This design was run with modified .lib files in place of the original ASAP7 PDK's. Gate delays, capacitances and power were changed (see the excerpt below), so these are not the results of the original ASAP7. The PDK's .lef, .gds and wire RC files are unchanged.

<file path="src/rtl/serial_adder_seq_pkg.sv">
// Shared types for the bit-serial adder: FSM state encoding.
package serial_adder_seq_pkg;

   typedef enum logic [1:0] {
      ST_IDLE = 2'd0,
      ST_RUN  = 2'd1,
      ST_DONE = 2'd2
   } state_t;

endpackage

</file>
<file path="src/rtl/serial_adder_seq_fa_cell.sv">
// Full-adder cell: two half-adder stages whose carries are merged by an OR gate.
module fa_cell (
   output logic s_out,
   output logic c_out,
   input  logic a_in,
   input  logic b_in,
   input  logic c_in
);

   logic w_hs0;
   logic w_hc0;
   logic w_hc1;

   assign w_hs0 = a_in ^ b_in;
   assign w_hc0 = a_in & b_in;
   assign s_out = w_hs0 ^ c_in;
   assign w_hc1 = w_hs0 & c_in;
   assign c_out = w_hc0 | w_hc1;

endmodule

</file>
<file path="src/rtl/serial_adder_seq.sv">
// Bit-serial adder, LSB first through one full-adder cell with a registered carry.
// Define SERIAL_ADD_CIN_EN to add a carry-in port (cin_in) that seeds the carry flop.
module serial_adder_seq
   import serial_adder_seq_pkg::*;
#(
   parameter int unsigned WIDTH = 8
) (
   input  logic             clk_in,
   input  logic             rst_in,
   input  logic             start_in,
`ifdef SERIAL_ADD_CIN_EN
   input  logic             cin_in,
`endif
   input  logic [WIDTH-1:0] a_in,
   input  logic [WIDTH-1:0] b_in,
   output logic             busy_out,
   output logic             done_out,
   output logic [WIDTH-1:0] sum_out,
   output logic             c_out
);

   localparam int unsigned CNT_W = $clog2(WIDTH + 1);

   state_t             r_state;
   state_t             w_state_nx;
   logic [WIDTH-1:0]   r_a;
   logic [WIDTH-1:0]   r_b;
   logic [WIDTH-1:0]   r_sum;
   logic [CNT_W-1:0]   r_cnt;
   logic               r_carry;
   logic               w_cin;
   logic               w_accept;
   logic               w_last;
   logic               w_fa_s;
   logic               w_fa_c;
   logic [WIDTH-1:0]   w_sum_nx;

`ifdef SERIAL_ADD_CIN_EN
   assign w_cin = cin_in;
`else
   assign w_cin = 1'b0;
`endif

   fa_cell u_fa (
      .s_out (w_fa_s),
      .c_out (w_fa_c),
      .a_in  (r_a[0]),
      .b_in  (r_b[0]),
      .c_in  (r_carry)
   );

   assign w_last = (r_cnt == CNT_W'(WIDTH - 1));

   // New sum bit enters at the MSB; written this way so WIDTH=1 needs no special slice.
   always_comb begin
      w_sum_nx            = r_sum >> 1;
      w_sum_nx[WIDTH-1]   = w_fa_s;
   end

   always_ff @(posedge clk_in or posedge rst_in) begin
      if (rst_in) r_state <= ST_IDLE;
      else        r_state <= w_state_nx;
   end

   always_comb begin
      w_state_nx = r_state;
      busy_out   = 1'b0;
      done_out   = 1'b0;
      w_accept   = 1'b0;
      case (r_state)
         ST_IDLE: begin
            if (start_in) begin
               w_accept   = 1'b1;
               w_state_nx = ST_RUN;
            end
         end
         ST_RUN: begin
            busy_out = 1'b1;
            if (w_last) w_state_nx = ST_DONE;
         end
         ST_DONE: begin
            busy_out   = 1'b1;
            done_out   = 1'b1;
            w_state_nx = ST_IDLE;
         end
         default: w_state_nx = ST_IDLE;
      endcase
   end

   always_ff @(posedge clk_in or posedge rst_in) begin
      if (rst_in) begin
         r_a     <= '0;
         r_b     <= '0;
         r_sum   <= '0;
         r_cnt   <= '0;
         r_carry <= 1'b0;
         sum_out <= '0;
         c_out   <= 1'b0;
      end else if (w_accept) begin
         r_a     <= a_in;
         r_b     <= b_in;
         r_sum   <= '0;
         r_cnt   <= '0;
         r_carry <= w_cin;
      end else if (r_state == ST_RUN) begin
         r_a     <= r_a >> 1;
         r_b     <= r_b >> 1;
         r_sum   <= w_sum_nx;
         r_carry <= w_fa_c;
         r_cnt   <= r_cnt + CNT_W'(1);
         if (w_last) begin
            sum_out <= w_sum_nx;
            c_out   <= w_fa_c;
         end
      end
   end

endmodule

</file>
<file path="config.mk">
export PLATFORM = asap7
export DESIGN_NAME = serial_adder_seq
export DESIGN_NICKNAME = d
export VERILOG_FILES = /design/src/rtl/serial_adder_seq_pkg.sv /design/src/rtl/serial_adder_seq_fa_cell.sv /design/src/rtl/serial_adder_seq.sv
export SDC_FILE = /design/constraint.sdc
export NUM_CORES = 1
export LEC_CHECK = 0
export ABC_AREA = 1
export CORE_AREA = 2 2 12.5 12.7
export CORNER = TC
export DETAILED_ROUTE_END_ITERATION = 6
export DIE_AREA = 0 0 14.5 14.7
export DONT_BUFFER_PORTS = 1
export PLACE_DENSITY_LB_ADDON = 0.3
export SYNTH_ARGS = -nofsm -noshare
export SYNTH_HDL_FRONTEND = slang
export SYNTH_HIERARCHICAL = 1
export SYNTH_MINIMUM_KEEP_SIZE = 0
export SYNTH_SLANG_ARGS = --single-unit
export TC_NLDM_LIB_FILES = /design/modified/asap7sc7p5t_AO_RVT_TT_nldm_211120.lib /design/modified/asap7sc7p5t_INVBUF_RVT_TT_nldm_220122.lib /design/modified/asap7sc7p5t_OA_RVT_TT_nldm_211120.lib /design/modified/asap7sc7p5t_SIMPLE_RVT_TT_nldm_211120.lib /design/modified/asap7sc7p5t_SEQ_RVT_TT_nldm_220123.lib
</file>
<file path="constraint.sdc">
# times in ps, capacitances in fF
create_clock -name clk_in -period 410 [get_ports clk_in]
set_clock_uncertainty 20 [all_clocks]
set_input_delay 82 -clock clk_in [delete_from_list [all_inputs] [get_ports clk_in]]
set_output_delay 82 -clock clk_in [all_outputs]
set_load 0.5 [all_outputs]
</file>
<file path="asap7_excerpts/config.mk">
# Some lines of asap7/config.mk
# A value set with ?= is a default, which the design's own settings replace.
export DONT_USE_CELLS          = *x1p*_ASAP7* *xp*_ASAP7*
export DONT_USE_CELLS          += SDF* ICG*
export MIN_ROUTING_LAYER       ?= M2
export MIN_CLK_ROUTING_LAYER   ?= M4
export MAX_ROUTING_LAYER       ?= M7
</file>
<file path="asap7_excerpts/tech.lef">
# Some lines of asap7/lef/asap7_tech_1x_201209.lef
LAYER M1
  TYPE ROUTING ;
  DIRECTION VERTICAL ;
  PITCH 0.036 ;
  WIDTH 0.018 ;
END M1
LAYER M2
  TYPE ROUTING ;
  DIRECTION HORIZONTAL ;
  WIDTH 0.018 ;
  PITCH 0.045 0.036 ;
END M2
LAYER M3
  TYPE ROUTING ;
  DIRECTION VERTICAL ;
  PITCH 0.036 ;
  WIDTH 0.018 ;
END M3
LAYER M4
  TYPE ROUTING ;
  DIRECTION HORIZONTAL ;
  PITCH 0.048 ;
  WIDTH 0.024 ;
END M4
LAYER M5
  TYPE ROUTING ;
  DIRECTION VERTICAL ;
  PITCH 0.048 ;
  WIDTH 0.024 ;
END M5
LAYER M6
  TYPE ROUTING ;
  DIRECTION HORIZONTAL ;
  PITCH 0.064 ;
  WIDTH 0.032 ;
END M6
LAYER M7
  TYPE ROUTING ;
  DIRECTION VERTICAL ;
  PITCH 0.064 ;
  WIDTH 0.032 ;
  TYPE ROUTING ;
  DIRECTION VERTICAL ;
END M7
# Some lines of asap7/lef/asap7sc7p5t_28_R_1x_220121a.lef
SITE asap7sc7p5t
  CLASS CORE ;
  SIZE 0.054 BY 0.270 ;
END asap7sc7p5t
</file>
<file path="asap7_excerpts/setRC.tcl">
# Some lines of asap7/setRC.tcl
# kohm/um and fF/um, for estimates until the routed wires are extracted.
set_layer_rc -layer M2 -resistance 4.62311E-02 -capacitance 1.84542E-01
set_layer_rc -layer M3 -resistance 3.63251E-02 -capacitance 1.53955E-01
set_layer_rc -layer M4 -resistance 2.03083E-02 -capacitance 1.89434E-01
set_layer_rc -layer M5 -resistance 1.93005E-02 -capacitance 1.71593E-01
set_layer_rc -layer M6 -resistance 1.18619E-02 -capacitance 1.76146E-01
set_layer_rc -layer M7 -resistance 1.25311E-02 -capacitance 1.47030E-01
set_wire_rc -signal -resistance 3.23151E-02 -capacitance 1.73323E-01
set_wire_rc -clock -resistance 5.13971E-02 -capacitance 1.44549E-01
</file>
<file path="asap7_excerpts/modified/cells.lib">
/* modified .lib (not the original values) */
/* Excerpt of the modified library that the flow read. It holds, for a selection of cell families,
   the type with the most instances after synthesis (run 1). It also covers part of the worst setup
   path after synthesis (run 1). Some of that path's arcs have their delay table, with only the
   index points near the path's slews and loads. Further tables are examples, with their first few
   index points only. Units and nominal conditions, the same in each file, are given once.
   Everything else is left out. */
/* /design/modified/asap7sc7p5t_AO_RVT_TT_nldm_211120.lib (modified) */
library (asap7sc7p5t_AO_RVT_TT_nldm_211120) {
  delay_model : table_lookup;
  capacitive_load_unit (1,ff);
  leakage_power_unit : "1pW";
  time_unit : "1ps";
  voltage_unit : "1V";
  nom_voltage : 0.7;
  lu_table_template (delay_template_7x7_x1) {
    variable_1 : input_net_transition;
    variable_2 : total_output_net_capacitance;
  }
  cell (AOI21x1_ASAP7_75t_R) {
    area : 0.11664;
    leakage_power () {
      value : 294.545;
    }
    pin (Y) {
      direction : output;
      function : "(!A1 * !B) + (!A2 * !B)";
      timing () {
        related_pin : "A1";
        timing_sense : negative_unate;
        timing_type : combinational;
        cell_rise (delay_template_7x7_x1) {
          index_1 ("5, 10, 20");
          index_2 ("0.36, 0.72");
          values ( \
            "6.99039, 8.29768", \
            "8.0574, 9.35229", \
            "9.64945, 11.2083" \
          );
        }
      }
    }
    pin (A1) {
      direction : input;
      capacitance : 1.1904;
      rise_capacitance : 1.17575;
      fall_capacitance : 1.1904;
    }
    pin (A2) {
      direction : input;
      capacitance : 1.03072;
      rise_capacitance : 1.03072;
      fall_capacitance : 1.02984;
    }
    pin (B) {
      direction : input;
      capacitance : 1.21378;
      rise_capacitance : 1.21378;
      fall_capacitance : 1.21167;
    }
  }
}
/* /design/modified/asap7sc7p5t_INVBUF_RVT_TT_nldm_220122.lib (modified) */
library (asap7sc7p5t_INVBUF_RVT_TT_nldm_211120) {
  lu_table_template (delay_template_7x7_x1) {
    variable_1 : input_net_transition;
    variable_2 : total_output_net_capacitance;
  }
  power_lut_template (power_template_7x7_x1) {
    variable_1 : input_transition_time;
    variable_2 : total_output_net_capacitance;
  }
  cell (BUFx3_ASAP7_75t_R) {
    area : 0.08748;
    pin (Y) {
      direction : output;
      function : "A";
      timing () {
        related_pin : "A";
        timing_sense : positive_unate;
        timing_type : combinational;
        cell_fall (delay_template_7x7_x1) {
          index_1 ("5, 10, 20");
          index_2 ("5.76, 11.52, 23.04");
          values ( \
            "26.0192, 33.6667, 48.2595", \
            "27.9721, 35.6456, 50.2476", \
            "32.1687, 39.6475, 54.2361" \
          );
        }
      }
    }
    pin (A) {
      direction : input;
      capacitance : 0.635886;
      rise_capacitance : 0.635886;
      fall_capacitance : 0.635862;
    }
  }
  cell (BUFx6f_ASAP7_75t_R) {
    area : 0.1458;
    leakage_power () {
      value : 482.941;
    }
    pin (Y) {
      direction : output;
      function : "A";
    }
    pin (A) {
      direction : input;
      capacitance : 1.2149;
      rise_capacitance : 1.21371;
      fall_capacitance : 1.2149;
    }
  }
  cell (INVx1_ASAP7_75t_R) {
    area : 0.04374;
    leakage_power () {
      value : 91.0627;
    }
    pin (Y) {
      direction : output;
      function : "!A";
      internal_power () {
        related_pin : "A";
        rise_power (power_template_7x7_x1) {
          index_1 ("5, 10, 20");
          index_2 ("0.72, 1.44, 2.88");
          values ( \
            "0.216405, 0.222067, 0.225893", \
            "0.206902, 0.212244, 0.213879", \
            "0.20357, 0.206946, 0.213659" \
          );
        }
      }
    }
    pin (A) {
      direction : input;
      capacitance : 0.595131;
      rise_capacitance : 0.595131;
      fall_capacitance : 0.594861;
    }
  }
  cell (INVx2_ASAP7_75t_R) {
    area : 0.05832;
    pin (Y) {
      direction : output;
      function : "!A";
      timing () {
        related_pin : "A";
        timing_sense : negative_unate;
        timing_type : combinational;
        cell_rise (delay_template_7x7_x1) {
          index_1 ("20, 40");
          index_2 ("1.44, 2.88, 5.76");
          values ( \
            "7.8602, 10.5216, 14.7542", \
            "10.5569, 14.2593, 19.746" \
          );
        }
      }
    }
    pin (A) {
      direction : input;
      capacitance : 1.1451;
      rise_capacitance : 1.1451;
      fall_capacitance : 1.14395;
    }
  }
}
/* /design/modified/asap7sc7p5t_OA_RVT_TT_nldm_211120.lib (modified) */
library (asap7sc7p5t_OA_RVT_TT_nldm_211120) {
  lu_table_template (delay_template_7x7_x1) {
    variable_1 : input_net_transition;
    variable_2 : total_output_net_capacitance;
  }
  cell (OAI22x1_ASAP7_75t_R) {
    area : 0.1458;
    leakage_power () {
      value : 306.143;
    }
    pin (Y) {
      direction : output;
      function : "(!A1 * !A2) + (!B1 * !B2)";
      timing () {
        related_pin : "A1";
        timing_sense : negative_unate;
        timing_type : combinational;
        cell_rise (delay_template_7x7_x1) {
          index_1 ("5, 10, 20");
          index_2 ("0.72, 1.44");
          values ( \
            "9.60141, 12.35", \
            "10.7597, 13.5165", \
            "12.8829, 15.8916" \
          );
        }
      }
    }
    pin (A1) {
      direction : input;
      capacitance : 1.12378;
      rise_capacitance : 1.10693;
      fall_capacitance : 1.12378;
    }
    pin (A2) {
      direction : input;
      capacitance : 1.26861;
      rise_capacitance : 1.26861;
      fall_capacitance : 1.2666;
    }
    pin (B1) {
      direction : input;
      capacitance : 1.02769;
      rise_capacitance : 1.02592;
      fall_capacitance : 1.02769;
    }
    pin (B2) {
      direction : input;
      capacitance : 1.17788;
      rise_capacitance : 1.17788;
      fall_capacitance : 1.16162;
    }
  }
}
/* /design/modified/asap7sc7p5t_SIMPLE_RVT_TT_nldm_211120.lib (modified) */
library (asap7sc7p5t_SIMPLE_RVT_TT_nldm_211120) {
  lu_table_template (delay_template_7x7_x1) {
    variable_1 : input_net_transition;
    variable_2 : total_output_net_capacitance;
  }
  power_lut_template (power_template_7x7_x1) {
    variable_1 : input_transition_time;
    variable_2 : total_output_net_capacitance;
  }
  cell (FAx1_ASAP7_75t_R) {
    area : 0.20412;
    leakage_power () {
      value : 305.552;
    }
    pin (CON) {
      direction : output;
      function : "(!A * !B) + (!A * !CI) + (!B * !CI)";
      timing () {
        related_pin : "A";
        timing_sense : negative_unate;
        timing_type : combinational;
        cell_rise (delay_template_7x7_x1) {
          index_1 ("5, 10, 20");
          index_2 ("0.72, 1.44, 2.88");
          values ( \
            "18.6521, 24.1236, 35.0069", \
            "20.2058, 25.7295, 36.5994", \
            "22.9859, 28.5027, 39.4159" \
          );
        }
      }
    }
    pin (SN) {
      direction : output;
      function : "(A * B * !CI) + (A * !B * CI) + (!A * B * CI) + (!A * !B * !CI)";
    }
    pin (A) {
      direction : input;
      capacitance : 1.91831;
      rise_capacitance : 1.91445;
      fall_capacitance : 1.91831;
    }
    pin (B) {
      direction : input;
      capacitance : 2.09655;
      rise_capacitance : 2.09565;
      fall_capacitance : 2.09655;
    }
    pin (CI) {
      direction : input;
      capacitance : 1.56918;
      rise_capacitance : 1.56692;
      fall_capacitance : 1.56918;
    }
  }
  cell (NAND2x1_ASAP7_75t_R) {
    area : 0.08748;
    leakage_power () {
      value : 196.156;
    }
    pin (Y) {
      direction : output;
      function : "(!A) + (!B)";
      internal_power () {
        related_pin : "B";
        rise_power (power_template_7x7_x1) {
          index_1 ("5, 10");
          index_2 ("0.72, 1.44");
          values ( \
            "0.25788, 0.268139", \
            "0.247735, 0.255772" \
          );
        }
      }
    }
    pin (A) {
      direction : input;
      capacitance : 0.792146;
      rise_capacitance : 0.792146;
      fall_capacitance : 0.763177;
    }
    pin (B) {
      direction : input;
      capacitance : 0.792265;
      rise_capacitance : 0.791074;
      fall_capacitance : 0.792265;
    }
  }
  cell (NAND2x2_ASAP7_75t_R) {
    area : 0.1458;
    pin (Y) {
      direction : output;
      function : "(!A) + (!B)";
      timing () {
        related_pin : "B";
        timing_sense : negative_unate;
        timing_type : combinational;
        cell_fall (delay_template_7x7_x1) {
          index_1 ("5, 10, 20");
          index_2 ("2.88, 5.76");
          values ( \
            "6.5255, 9.61852", \
            "7.74721, 10.8648", \
            "9.8232, 13.2321" \
          );
        }
      }
    }
    pin (A) {
      direction : input;
      capacitance : 1.53764;
      rise_capacitance : 1.53764;
      fall_capacitance : 1.47803;
    }
    pin (B) {
      direction : input;
      capacitance : 1.63162;
      rise_capacitance : 1.63051;
      fall_capacitance : 1.63162;
    }
  }
  cell (NOR2x1_ASAP7_75t_R) {
    area : 0.08748;
    leakage_power () {
      value : 164.946;
    }
    pin (Y) {
      direction : output;
      function : "(!A * !B)";
      timing () {
        related_pin : "A";
        timing_sense : negative_unate;
        timing_type : combinational;
        cell_rise (delay_template_7x7_x1) {
          index_1 ("5, 10, 20");
          index_2 ("0.72, 1.44");
          values ( \
            "9.68598, 12.614", \
            "11.2552, 14.2064", \
            "13.7466, 17.0305" \
          );
        }
      }
    }
    pin (A) {
      direction : input;
      capacitance : 0.841142;
      rise_capacitance : 0.809544;
      fall_capacitance : 0.841142;
    }
    pin (B) {
      direction : input;
      capacitance : 0.854431;
      rise_capacitance : 0.854431;
      fall_capacitance : 0.852356;
    }
  }
  cell (OR3x1_ASAP7_75t_R) {
    area : 0.08748;
    leakage_power () {
      value : 202.512;
    }
    pin (Y) {
      direction : output;
      function : "(A) + (B) + (C)";
      timing () {
        related_pin : "A";
        timing_sense : positive_unate;
        timing_type : combinational;
        cell_rise (delay_template_7x7_x1) {
          index_1 ("5, 10, 20");
          index_2 ("0.72, 1.44, 2.88");
          values ( \
            "11.9742, 14.7285, 19.9626", \
            "13.4824, 16.2314, 21.4738", \
            "16.0699, 18.8256, 24.0737" \
          );
        }
      }
    }
    pin (A) {
      direction : input;
      capacitance : 0.514613;
      rise_capacitance : 0.514613;
      fall_capacitance : 0.512788;
    }
    pin (B) {
      direction : input;
      capacitance : 0.481164;
      rise_capacitance : 0.471316;
      fall_capacitance : 0.481164;
    }
    pin (C) {
      direction : input;
      capacitance : 0.481413;
      rise_capacitance : 0.470647;
      fall_capacitance : 0.481413;
    }
  }
  cell (TIEHIx1_ASAP7_75t_R) {
    area : 0.04374;
    leakage_power () {
      value : 1.00836;
    }
    pin (H) {
      direction : output;
      function : "1";
    }
  }
  cell (XNOR2x2_ASAP7_75t_R) {
    area : 0.16038;
    leakage_power () {
      value : 508.555;
    }
    pin (Y) {
      direction : output;
      function : "(A * B) + (!A * !B)";
      timing () {
        related_pin : "A";
        timing_sense : positive_unate;
        timing_type : combinational;
        when : "B";
        cell_rise (delay_template_7x7_x1) {
          index_1 ("5, 10");
          index_2 ("1.44, 2.88");
          values ( \
            "24.3551, 28.4654", \
            "25.6392, 29.7489" \
          );
        }
      }
    }
    pin (A) {
      direction : input;
      capacitance : 0.982382;
      rise_capacitance : 0.978077;
      fall_capacitance : 0.982382;
    }
    pin (B) {
      direction : input;
      capacitance : 0.949751;
      rise_capacitance : 0.949751;
      fall_capacitance : 0.844128;
    }
  }
}
/* /design/modified/asap7sc7p5t_SEQ_RVT_TT_nldm_220123.lib (modified) */
library (asap7sc7p5t_SEQ_RVT_TT_nldm_220123) {
  lu_table_template (delay_template_7x7) {
    variable_1 : input_net_transition;
    variable_2 : total_output_net_capacitance;
  }
  power_lut_template (passive_power_template_7x1) {
    variable_1 : input_transition_time;
  }
  cell (DFFASRHQNx1_ASAP7_75t_R) {
    area : 0.37908;
    leakage_power () {
      value : 378.007;
    }
    pin (QN) {
      direction : output;
      function : "IQN";
      timing () {
        related_pin : "CLK";
        timing_sense : non_unate;
        timing_type : rising_edge;
        cell_fall (delay_template_7x7) {
          index_1 ("5, 10, 20");
          index_2 ("1.44, 2.88");
          values ( \
            "44.1811, 51.0842", \
            "45.492, 52.3985", \
            "48.0448, 54.9527" \
          );
        }
      }
    }
    pin (CLK) {
      direction : input;
      capacitance : 0.356432;
      rise_capacitance : 0.356432;
      fall_capacitance : 0.355044;
      internal_power () {
        when : "(!D * !RESETN * !SETN * !QN)";
        rise_power (passive_power_template_7x1) {
          index_1 ("5, 10");
          values ( \
            "0.309736, 0.306365" \
          );
        }
      }
    }
    pin (D) {
      direction : input;
      capacitance : 0.432493;
      rise_capacitance : 0.432493;
      fall_capacitance : 0.430241;
    }
    pin (RESETN) {
      direction : input;
      capacitance : 0.569638;
      rise_capacitance : 0.569638;
      fall_capacitance : 0.567739;
    }
    pin (SETN) {
      direction : input;
      capacitance : 0.831176;
      rise_capacitance : 0.829475;
      fall_capacitance : 0.831176;
    }
    ff (IQN,IQNN) {
      clear : "!SETN";
      clocked_on : "CLK";
      next_state : "!D";
      preset : "!RESETN";
    }
  }
}
</file>
# results with the modified .lib
# --- The excerpt's cells in the synthesized netlist (run 1) ---
synth_cells_by_type:
  columns: ["cell_type", "n", "total_area_um2"]
  rows:
  - ["INVx1", 59, 2.581]
  - ["NAND2x1", 57, 4.986]
  - ["DFFASRHQNx1", 39, 14.784]
  - ["OR3x1", 17, 1.487]
  - ["OAI22x1", 9, 1.312]
  - ["INVx2", 5, 0.292]
  - ["BUFx6f", 3, 0.437]
  - ["NAND2x2", 3, 0.437]
  - ["BUFx3", 2, 0.175]
  - ["FAx1", 1, 0.204]
  - ["XNOR2x2", 1, 0.160]
  - ["AOI21x1", 1, 0.117]
  - ["NOR2x1", 1, 0.087]
  - ["TIEHIx1", 1, 0.044]
  - ["other types (6)", 33, 4.797]
  - ["total", 232, 31.901]

# --- Slew, load and delay along the worst setup path after synthesis (run 1) ---
# OpenSTA, ideal clock, no wires.
synth_path_start:
  path_type: "reg-to-output"
  launch_clk_at_ps: 0.0
synth_path_arcs:
  columns: ["cell_type", "pins", "edge_in_out", "in_slew_ps", "load_fF", "arc_delay_ps"]
  rows:
  - ["DFFASRHQNx1", "CLK to QN", "rise to fall", 0.0, 2.39, 47.4]
  - ["INVx2", "A to Y", "fall to rise", 26.3, 5.00, 15.1]
  - ["NAND2x2", "B to Y", "rise to fall", 19.2, 5.36, 12.6]
  - ["BUFx3", "A to Y", "fall to fall", 16.7, 11.32, 38.1]
  - ["NAND2x1", "A to Y", "fall to rise", 34.0, 0.50, 13.7]
synth_path_end:
  arrival_ps: 126.9
  required_time_ps: 308.0
  setup_slack_ps: 181.1

# results with the modified .lib
==> results.md, run 1 <==
Detailed routing:
- The total routed wire length on the M2 layer is 233 µm.
- The number of DRC markers after the initial detailed-route iteration is 58.
- The aggregate routed wire length is 534 µm.
- The routed via count is 1793.
- The residual antenna-violating net count after detailed routing is 0.
- The length of routed M4 wiring is roughly 40 µm.
- After detailed routing, the number of vias per cell comes to 5.152.
- After detailed routing, the number of remaining DRC violations is 0.
- Wire segments on M3 add up to about 240 µm in the final route.
- The first-pass detailed-route iteration total is 3.
- The average wire per cell in the routed design is approximately 1.5 µm.

Finish:
- Leaving out fill and tap cells, the most frequent cells in the layout are INVx1 (59), NAND2x1 (57), DFFASRHQNx1 (39), TIEHIx1 (39), NAND3x1 (24).
- The filler cells instantiated in the layout total 548.
- The number of antenna diodes in the final layout is 0.
- After the last flow step, the layout net total stands at 289.
- From synthesis to final layout, the design area changed by 11.56%.
- The most common cell after layout, fill and taps aside is INVx1.
- The layout cell share with drive strength beyond 1 is 7.407%.

Critical path:
- The kind of start point of the critical path is a flip-flop.
- The endpoint arrival time on the critical path is 189 ps.
- The critical path endpoint is busy_out.
- The startpoint identified for the worst register-to-register timing path is r_state[0].
- The reg-to-reg endpoint is sum_out[2].
- In this run the worst setup path begins at r_state[0].
- The required arrival time at the worst endpoint is 308 ps.
- The worst-path maximum fanout is 17.
- Setup slack on the worst reg-to-reg path comes out at 151 ps.
- The critical path is of the flip-flop to output port type.
- The sort of element at the end of the critical path is an output port.
- The logic depth of the worst register-to-register path is 6.

Floorplanning:
- The number of core rows is 39.
- The die covers 213.2 µm².
- The I/O pin total is 30.
- The core footprint is approximately 110 µm².
- The initial utilization of the core area, before any placement, comes to 29.07%.
- The floorplan step set the die width to 14.50 µm.
- The die extent in y is roughly 15 µm.

Min path:
- The path class of the tightest hold or removal check is primary input to flip-flop.

Timing:
- The slew of the pin with the lowest slew margin is about 200 ps.
- The slack of the critical path is 118.7 ps.
- The number of pins exceeding their max-slew limit in the final report came to 0.
- The final hold violation count is 0.
- Setup repair after global routing left no endpoint under its margin.
- The normalized max-slew margin is between 30% and 40%.
- The shortest period the worst path allows is 291.3 ps.
- The setup-violating endpoint count in the final report is 0.
- In the finished design, the share of the clock period the worst path needs comes to 71.04%.
- The achievable frequency is between 3000 and 4000 MHz.
- Adding up every negative setup slack in the final design gives 0 ps.

Synth:
- The most area-hungry cell type in the Yosys netlist is DFFASRHQNx1.
- The area share of the leading cell type in the synthesized netlist is 46.34%.
- In the synthesized netlist, the number of instances is 232.
- After synthesis, the mean cell area works out to 0.1375 µm².
- The proportion of synthesized chip area in sequential cells is 46.34%.
- After synthesis, the netlist uses 20 different library cells.
- The flip-flop and latch count after synthesis is 39.
- Yosys printed 33 warnings.
- Ranked by total cell area, the synthesized netlist is headed by DFFASRHQNx1 (46%), NAND2x1 (16%), NAND3x1 (12%), INVx1 (8.1%), OR3x1 (4.7%).
- The post-synthesis instance area is 31.90 µm².

GRT:
- The number of global-route vias before repair is 1606.
- The wire length of the first global-routing pass is between 800 and 900 µm.
- Entering global routing, the biggest net connects 40 pins.
- The total overflow left after global routing is 0.
- Global routing used 3.126% of the available tracks.

CTS:
- The H-tree was split into 2 levels.
- CTS saw 39 sinks.
- The buffer cell driving the clock tree root is BUFx2.
- In this run the post-CTS setup repair buffer count came out at 0.
- The clock transition at the register clock pins on the worst setup and hold paths after CTS is 37 ps.
- The number of resized instances in the post-cts repair step is 0.
- The clock tree from TritonCTS is built.
- Clock tree synthesis inserted a total of 5 buffers.
- The hold buffer count at cts is 1.
- The later pin in the worst-skew pair is clocked with a latency of 60 ps.
- The longest clock path from root to sink contains 2 buffers.

Outcome:
- The run finished with clean final reports.

Placed design:
- The final estimated routing congestion in global placement is between 0.5 and 0.6.
- The worst setup timing slack at the placement stage is approximately 160 ps.
- The number of buffer cells added on primary ports is 0.
- Once detailed placement completed, the half-perimeter wirelength came to 373.8 µm.

Run:
- The max-capacitance violation count is 0.

Power:
- Across the VDD grid, the largest voltage drop is 0.002650 V.
- The leakage power is 33.99 nW.
- The power density relative to cell area is 12870 nW/µm².
cell families (layout without fill, tap and decap cells):
group                      after synthesis  count (layout)  share of synthesized area [%]
and+or+nand+nor                        102             102                          34.00
AOI/OAI and AO/OA                       14              14                          5.896
other                                    1              39                         0.1371
xor gates and xnor gates                 1               1                         0.5027
DFF                                     39              39                          46.34
adders and majority gates                1               1                         0.6399
buffers and inverters                   74              74                          12.48
worst max-delay path, cell delays in order (launching register included):
cell	delay, ps
DFFASRHQNx1	58
INVx2	25
NAND2x2	28
NAND2x1	18
registers in the layout (all words and copies together) (netlist names):
| register | flops |
|---|---|
| r_carry | 1 |
| sum_out | 8 |
| r_cnt | 4 |
| r_a | 8 |
| r_sum | 7 |
| c_out | 1 |
| r_state | 2 |
| r_b | 8 |
final cells by class:
class | instances | area [µm²] | share of cell area, %
sequential | 39 | 14.78 | 41.54
multi-input combinational | 118 | 13.09 | 36.79
inverter | 65 | 2.945 | 8.275
tap | 78 | 2.274 | 6.391
tie | 39 | 1.706 | 4.793
clock buffer | 8 | 0.7144 | 2.007
timing repair buffer | 1 | 0.07290 | 0.2048
where the power goes:
| group | internal [mW] | leakage, nW | switching [mW] |
|---|---|---|---|
| registers | 0.178 | 7.99 | 0.0250 |
| logic | 0.0821 | 25.1 | 0.114 |
| clock network | 0.0268 | 0.885 | 0.0316 |
| total | 0.287 | 34.0 | 0.171 |
worst min path at each step:
stage	startpoint	endpoint	slack (ps)	depth (start not counted)
after CTS	a_in[1]	r_a[1]	5	3
after floorplan	r_carry	r_carry	22	1
after global placement	r_carry	r_carry	23	1
final	b_in[3]	r_b[3]	6	3
after global routing	b_in[3]	r_b[3]	1	3
after detailed placement	r_carry	r_carry	23	1
cells in the mapped netlist (all sizes together):
| library cell | number |
|---|---|
| FA | 1 |
| NAND2 | 60 |
| OAI21 | 3 |
| BUF | 9 |
| XNOR2 | 1 |
| NOR2 | 1 |
| DFFASRHQN | 39 |
| NAND3 | 24 |
| OAI22 | 9 |
| AOI21 | 1 |
| OR3 | 17 |
| INV | 65 |
| TIEHI | 1 |
| OA21 | 1 |
per-layer routing:
layer	vias to the layer above	GRT usage (%)	part of all wire [%]
M7	-	0	0
M6	0	0	0
M5	0	0.9374	3.9
M4	21	1.530	7.5
M3	66	5.460	45
M2	988	7.455	44
M1	718	-	-
stage by stage:
stage | hold WS (ps) | instances | area [µm²] | power [mW] | util, %
after floorplan | 21.66 | 270 | 33.56 | 0.4015 | -
after CTS | 4.746 | 348 | 35.59 | 0.4634 | 32.43
final | 5.918 | 348 | 35.59 | 0.4581 | 32.43
after detailed placement | 23.43 | 339 | 34.80 | 0.4066 | 31.71
after global placement | 22.86 | 339 | 34.80 | 0.4057 | 31.71
after global routing | 1.399 | 348 | 35.59 | 0.4791 | 32.43
Note: power is estimated with default switching activity, not from simulation.
==> run 2: changes to the inputs <==
==> constraint.sdc (replaced) <==
# times in ps, capacitances in fF
create_clock -name clk_in -period 290 [get_ports clk_in]
set_clock_uncertainty 20 [all_clocks]
set_input_delay 58 -clock clk_in [delete_from_list [all_inputs] [get_ports clk_in]]
set_output_delay 58 -clock clk_in [all_outputs]
set_load 0.5 [all_outputs]
# results with the modified .lib
==> results.md, run 2 (synthesized netlist as in run 1, its figures left out) <==
Placed design:
- The final estimated routing congestion in global placement came to 0.5131 (-1.3%).
- The number of placed instances, taps included is 342 (+0.88%).
- The post-detailed-placement half-perimeter wirelength is 384.2 µm (+2.8%).
- The number of buffer cells added on primary ports is 0 (unchanged).

Floorplanning:
- The starting density of the core is 29.07% (unchanged).
- The number of core rows was 39 (unchanged).
- The I/O pin total came to 30 (unchanged).
- The core footprint is 109.7 µm² (unchanged).
- The floorplan die width is 14.50 µm (unchanged).
- The die extent in y is 14.70 µm (unchanged).
- The die outline area is 213.2 µm² (unchanged).

Power:
- The power density relative to cell area is 17730 nW/µm² (+38%).
- The maximum resistive drop on vdd is 0.004761 V (+80%).
- The leakage power is 37.10 nW (+9.1%).

Finish:
- The number of diodes is 0 (unchanged).
- In the layout the commonest cells are INVx1 (59), NAND2x1 (57), DFFASRHQNx1 (39), TIEHIx1 (39), BUFx2 (33).
- The largest registers in the layout are r_a (8), r_b (8), sum_out (8).
- The area growth from synthesis to layout is 18.97%.
- The layout cell share with drive strength beyond 1 is 16.67% (+9.3 points).
- The final cell count without fillers came to 378 (+8.6%).
- The number of nets in the layout is 319 (+10%).
- The most common cell after layout, fill and taps aside is INVx1.

Detailed routing:
- The final routed DRC violation total is 0 (unchanged).
- The residual antenna-violating net count after detailed routing came to 0 (unchanged).
- The routed via count is 1929 (+7.6%).
- The average wire per cell in the routed design was 1.410 µm (-8.1%).
- The via-per-instance ratio came to 5.103 (-0.95%).
- The first-pass detailed-route iteration total is 2 (-1).
- The number of DRC markers after the initial detailed-route iteration is 49 (-16%).
- The aggregate routed wire length was 533 µm (-0.19%).

Timing:
- The number of pins exceeding their max-slew limit in the final report was 0 (unchanged).
- The slew of the pin with the lowest slew margin is 195.3 ps (-3.904 ps).
- The post-route clock period utilization is 87.37%.
- For this run, the top clock speed supported by timing is 3947 MHz.
- The final hold violation count was 0 (unchanged).
- The setup-violating endpoint count in the final report is 0 (unchanged).
- Setup repair after global routing left no endpoint under its margin.
- The normalized max-slew margin is 38.96% (+1.2 points).
- The total negative slack for setup checks is 0 ps (unchanged).
- The shortest period the worst path allows is 253.4 ps.

Critical path:
- The endpoint arrival time on the critical path is 175 ps (-14 ps).
- The family of cells with the greatest summed delay on the critical path is flip-flops.
- STA classifies the critical path startpoint as a flip-flop.
- The count of buffering cells on the critical path with inverters included is 1 (unchanged).
- The worst register-to-register path begins at r_state[0].
- The critical path's largest stage delay came to 56 ps (-2 ps).
- The required arrival time at the worst endpoint is 212 ps (-96 ps).
- The sort of element at the end of the critical path is an output port.
- The most critical setup path has its startpoint at r_state[0].
- Walking the worst path, the cells encountered are INVx2 -> NAND2x2 -> NAND2x1.
- The critical path's slowest cell is DFFASRHQNx1.
- The setup path with the least slack is of type flip-flop to output port.
- The worst-path maximum fanout is 17 (unchanged).

Run:
- The max-capacitance violation count is 0 (unchanged).

GRT:
- The total global routing overflow is 0 (unchanged).
- The number of global-route vias before repair is 1779 (+11%).
- The wire length of the first global-routing pass was 865 µm (+0.82%).
- The overall track demand over capacity in global routing is 3.100% (-0.026 points).
- The pin count of the biggest net entering global routing was 40 (unchanged).

CTS:
- The hold buffer count at cts was 23 (+22).
- The TritonCTS sink count was 39 (unchanged).
- The buffer cell driving the clock tree root is BUFx2.
- The post-CTS setup buffer count came to 0 (unchanged).
- TritonCTS built the clock tree.
- The maximum root-to-sink buffer count is 2 (unchanged).
- The clock insertion delay at the later pin of the skew report is 60 ps (about the same).
- The number of resized instances in the post-cts repair step is 0 (unchanged).
- The level count of the clock H-tree is 2 (unchanged).
- The clock transition at the register clock pins on the worst setup and hold paths after CTS is 35 ps (-2 ps).
- The TritonCTS buffer count came to 5 (unchanged).

Outcome:
- The run finished with clean final reports.

Min path:
- The min-delay analysis places its worst path in the category primary input to flip-flop.
- The critical hold path startpoint is a_in[4].
run 2: changes by cell type in the layout (fill, tap and decap cells not counted):
cell	change
BUFx10	+2
BUFx2	+27
BUFx3	+3
BUFx4f	-3
INVx3	+1
run 2: final timing paths:
check | end | slack [ps] | depth (start not counted)
max | busy_out | 37 | 3
min | r_a[4] | 3 | 4
max reg2reg | r_b[7] | 56 | 7
min reg2reg | r_sum[1] | 21 | 1
max in group asynchronous | sum_out[5] | 202 | 1
min in group asynchronous | r_b[3] | 13 | 1
run 2: through the flow:
stage          util (%)  instance area, µm²  total power [mW]  setup slack (ps)  hold WS (ps)
6_report          34.58               37.95            0.6729             36.64         3.496
5_1_grt           34.58               37.95            0.7045             24.11        0.2667
4_1_cts           34.25               37.59            0.6811             32.71        0.1189
3_5_place_dp      31.95               35.06            0.5799             66.99         23.45
3_3_place_gp      31.95               35.06            0.5790             69.14         23.15
2_1_floorplan         -               33.56            0.5676             85.14         21.66
run 2: worst min-delay path, cell delays in order:
cell and delay [ps]:
BUFx2 17, INVx1 5, OR3x1 13, NAND3x1 6
run 2: where the power goes:
group	switching, mW	internal [mW]	leakage (nW)
registers	0.0347	0.252	7.99
clock network	0.0457	0.0509	1.26
logic	0.164	0.125	27.8
total	0.245	0.428	37.1
run 2: per-layer routing:
| layer | wire [µm] | track usage [%] |
|---|---|---|
| M2 | 231 | 7.022 |
| M3 | 237 | 5.801 |
| M4 | 40 | 1.420 |
| M5 | 24 | 0.9374 |
| M6 | 0 | 0 |
| M7 | 0 | 0 |
run 2: final cells by class:
cell class | count | area (µm²)
tap | 78 | 2.274
inverter | 65 | 2.945
clock inverter | 1 | 0.07290
multi-input combinational | 118 | 13.09
clock buffer | 7 | 0.7727
timing repair buffer | 31 | 2.304
tie | 39 | 1.706
sequential | 39 | 14.78
fill | 569 | 71.79
==> run 3: changes to the inputs <==
--- a/config.mk
+++ b/config.mk
@@ -6,11 +6,12 @@
 export NUM_CORES = 1
 export LEC_CHECK = 0
 export ABC_AREA = 1
-export CORE_AREA = 2 2 12.5 12.7
+export CORE_AREA = 2 2 11.6 13.6
 export CORNER = TC
 export DETAILED_ROUTE_END_ITERATION = 6
-export DIE_AREA = 0 0 14.5 14.7
+export DIE_AREA = 0 0 13.6 15.6
 export DONT_BUFFER_PORTS = 1
+export HOLD_SLACK_MARGIN = 10.0
 export PLACE_DENSITY_LB_ADDON = 0.3
 export SYNTH_ARGS = -nofsm -noshare
 export SYNTH_HDL_FRONTEND = slang
==> constraint.sdc (replaced) <==
# times in ps, capacitances in fF
create_clock -name clk_in -period 261 [get_ports clk_in]
set_clock_uncertainty 20 [all_clocks]
set_input_delay 52.2 -clock clk_in [delete_from_list [all_inputs] [get_ports clk_in]]
set_output_delay 52.2 -clock clk_in [all_outputs]
set_load 0.5 [all_outputs]
# results with the modified .lib
==> results.md, run 3 (synthesized netlist as in run 1, its figures left out) <==
Outcome:
- The flow ran to the end, and the final reports show no timing, DRC or antenna violations.

Critical path:
- The endpoint arrival time on the critical path came to 171 ps (-5 ps).
- The worst-path maximum fanout is 14 (-3).
- The sort of element at the end of the critical path is an output port.
- The required arrival time at the worst endpoint is 189 ps (-23 ps).
- The logic depth of the worst register-to-register path is 6 (-1).
- STA classifies the critical path startpoint as a flip-flop.
- By startpoint and endpoint, the worst setup path is classified as flip-flop to output port.

Power:
- The maximum resistive drop on vdd was 0.004095 V (-14%).
- The leakage power is 38.11 nW (+2.7%).
- The power density relative to cell area was 19250 nW/µm² (+8.6%).

Floorplanning:
- The starting density of the core is 29.60% (+0.53 points).
- The number of core rows is 42 (+7.7%).
- The I/O pin total was 30 (unchanged).
- The core footprint is 107.8 µm² (-1.8%).
- The floorplan die width came to 13.60 µm (-6.2%).
- The die outline area is 212.2 µm² (-0.46%).
- The die extent in y is 15.60 µm (+6.1%).

Detailed routing:
- The first-pass detailed-route iteration total is 3 (+1).
- The number of DRC markers after the initial detailed-route iteration is 29 (-41%).
- The final routed DRC violation total is 0 (unchanged).
- The aggregate routed wire length came to 563 µm (+5.6%).
- The routed via count is 2051 (+6.3%).
- The via-per-instance ratio is 5.192 (+1.7%).
- The residual antenna-violating net count after detailed routing is 0 (unchanged).
- The average wire per cell in the routed design came to 1.425 µm (+1.1%).

Timing:
- The setup-violating endpoint count in the final report came to 0 (unchanged).
- The final-layout worst hold slack is 10.77 ps (+7.271 ps).
- The total negative slack for setup checks is 0 ps (unchanged).
- The shortest period the worst path allows is around 240 ps.
- The final hold violation count came to 0 (unchanged).
- Setup repair after global routing left no endpoint under its margin.
- The slew of the pin with the lowest slew margin is 87.16 ps (-108.2 ps).
- The achievable frequency is 4116 MHz.
- The number of pins exceeding their max-slew limit in the final report is 0 (unchanged).
- Of the available clock period, the critical path in the final layout requires 93.08%.
- The normalized max-slew margin is 72.76% (+34 points).

GRT:
- The number of global-route vias before repair is 1968 (+11%).
- The total global routing overflow is 0 (unchanged).
- The wire length of the first global-routing pass was 929 µm (+7.4%).
- The overall track demand over capacity in global routing is 3.342% (+0.24 points).
- The pin count of the biggest net entering global routing was 25 (-38%).

Finish:
- The number of diodes came to 0 (unchanged).
- The layout cell share with drive strength beyond 1 is 19.61% (+2.9 points).
- The final cell count without fillers is 395 (+4.5%).
- The number of nets in the layout is 330 (+3.4%).
- The library cell used most frequently in the layout, excluding fill and tap cells, is INVx1.
- The summed area of non-filler cells in the final layout is 38.97 µm² (+2.7%).
- The area growth from synthesis to layout is 22.17%.
- The library cells used most frequently in the layout, excluding fill and tap cells, are INVx1 (59), NAND2x1 (57), DFFASRHQNx1 (39), TIEHIx1 (39), BUFx2 (39).
- The largest registers in the layout are r_a (8), r_b (8), sum_out (8).

Placed design:
- The number of buffer cells added on primary ports came to 0 (unchanged).
- The final estimated routing congestion in global placement was 0.5292 (+3.1%).
- The post-detailed-placement half-perimeter wirelength is 398.1 µm (+3.6%).
- The number of placed instances, taps included was 350 (+2.3%).
- The post-place instance area is 35.47 µm² (+1.2%).

CTS:
- TritonCTS built the clock tree.
- The post-CTS setup buffer count is 0 (unchanged).
- The maximum root-to-sink buffer count is 2 (unchanged).
- The level count of the clock H-tree was 2 (unchanged).
- The TritonCTS buffer count is 5 (unchanged).
- The clock insertion delay at the later pin of the skew report is 63 ps (+3 ps).
- The tree is rooted in a BUFx4.
- The number of resized instances in the post-cts repair step is 0 (unchanged).
- The TritonCTS sink count is 39 (unchanged).
- The clock transition at the register clock pins on the worst setup and hold paths after CTS was 23 ps (-13 ps).

Run:
- The max-capacitance violation count is 0 (unchanged).

Min path:
- The tightest min-delay check is of the primary input to flip-flop type.
- The cell depth of the worst min-delay path was 4 (unchanged).
[run 3: cell count changes in the layout (fill, tap and decap cells not counted), sizes merged]
| cell | before | now |
|---|---|---|
| BUF | 38 | 50 |
| INV | 66 | 65 |
[run 3: metal layers]
metal | vias to the layer above | wire [µm] | GRT usage [%]
M4 | 18 | 42 | 1.397
M7 | - | 0 | 0
M5 | 0 | 15 | 0.8866
M6 | 0 | 0 | 0
M3 | 77 | 273 | 6.576
M1 | 799 | - | -
M2 | 1157 | 231 | 7.433
[run 3: area by class of cell]
cell class,instances,area (µm²)
Tap cell,84,2.449
Timing Repair Buffer,42,3.178
Fill cell,552,68.80
Clock buffer,8,0.8165
Sequential cell,39,14.78
Multi-Input combinational cell,118,13.09
Inverter,65,2.945
Tie cell,39,1.706
[run 3: final timing paths]
kind | start | endpoint | slack, ps
max in group asynchronous | rst_in | r_state[0] | 163
min reg2reg | r_carry | r_carry | 23
max reg2reg | r_state[0] | sum_out[5] | 29
min | start_in | r_state[0] | 11
max | r_state[0] | busy_out | 18
min in group asynchronous | rst_in | r_a[2] | 23
[run 3: what timing repair did]
action                                  in CTS  in global routing
endpoints found under the hold margin       44                  0
hold buffers                                38                  0
endpoints found under the setup margin       1                  0
[run 3: critical path, stage by stage, from the launching register on]
cell,delay [ps]
DFFASRHQNx1,54
INVx2,11
NAND2x2,23
NAND2x1,18
[run 3: through the flow]
step	power (mW)	utilization (%)	setup slack [ps]
global placement	0.6475	32.91	53.59
floorplan	0.6306	-	61.94
CTS	0.7589	36.16	16.78
global route	0.7851	36.16	9.219
detailed placement	0.6482	32.91	53.24
finish	0.7504	36.16	18.07
[run 3: where the power goes]
part / internal, mW / switching (mW)
Combinational: 0.141 / 0.185
Sequential: 0.281 / 0.0385
Clock: 0.0578 / 0.0475
Total: 0.480 / 0.271
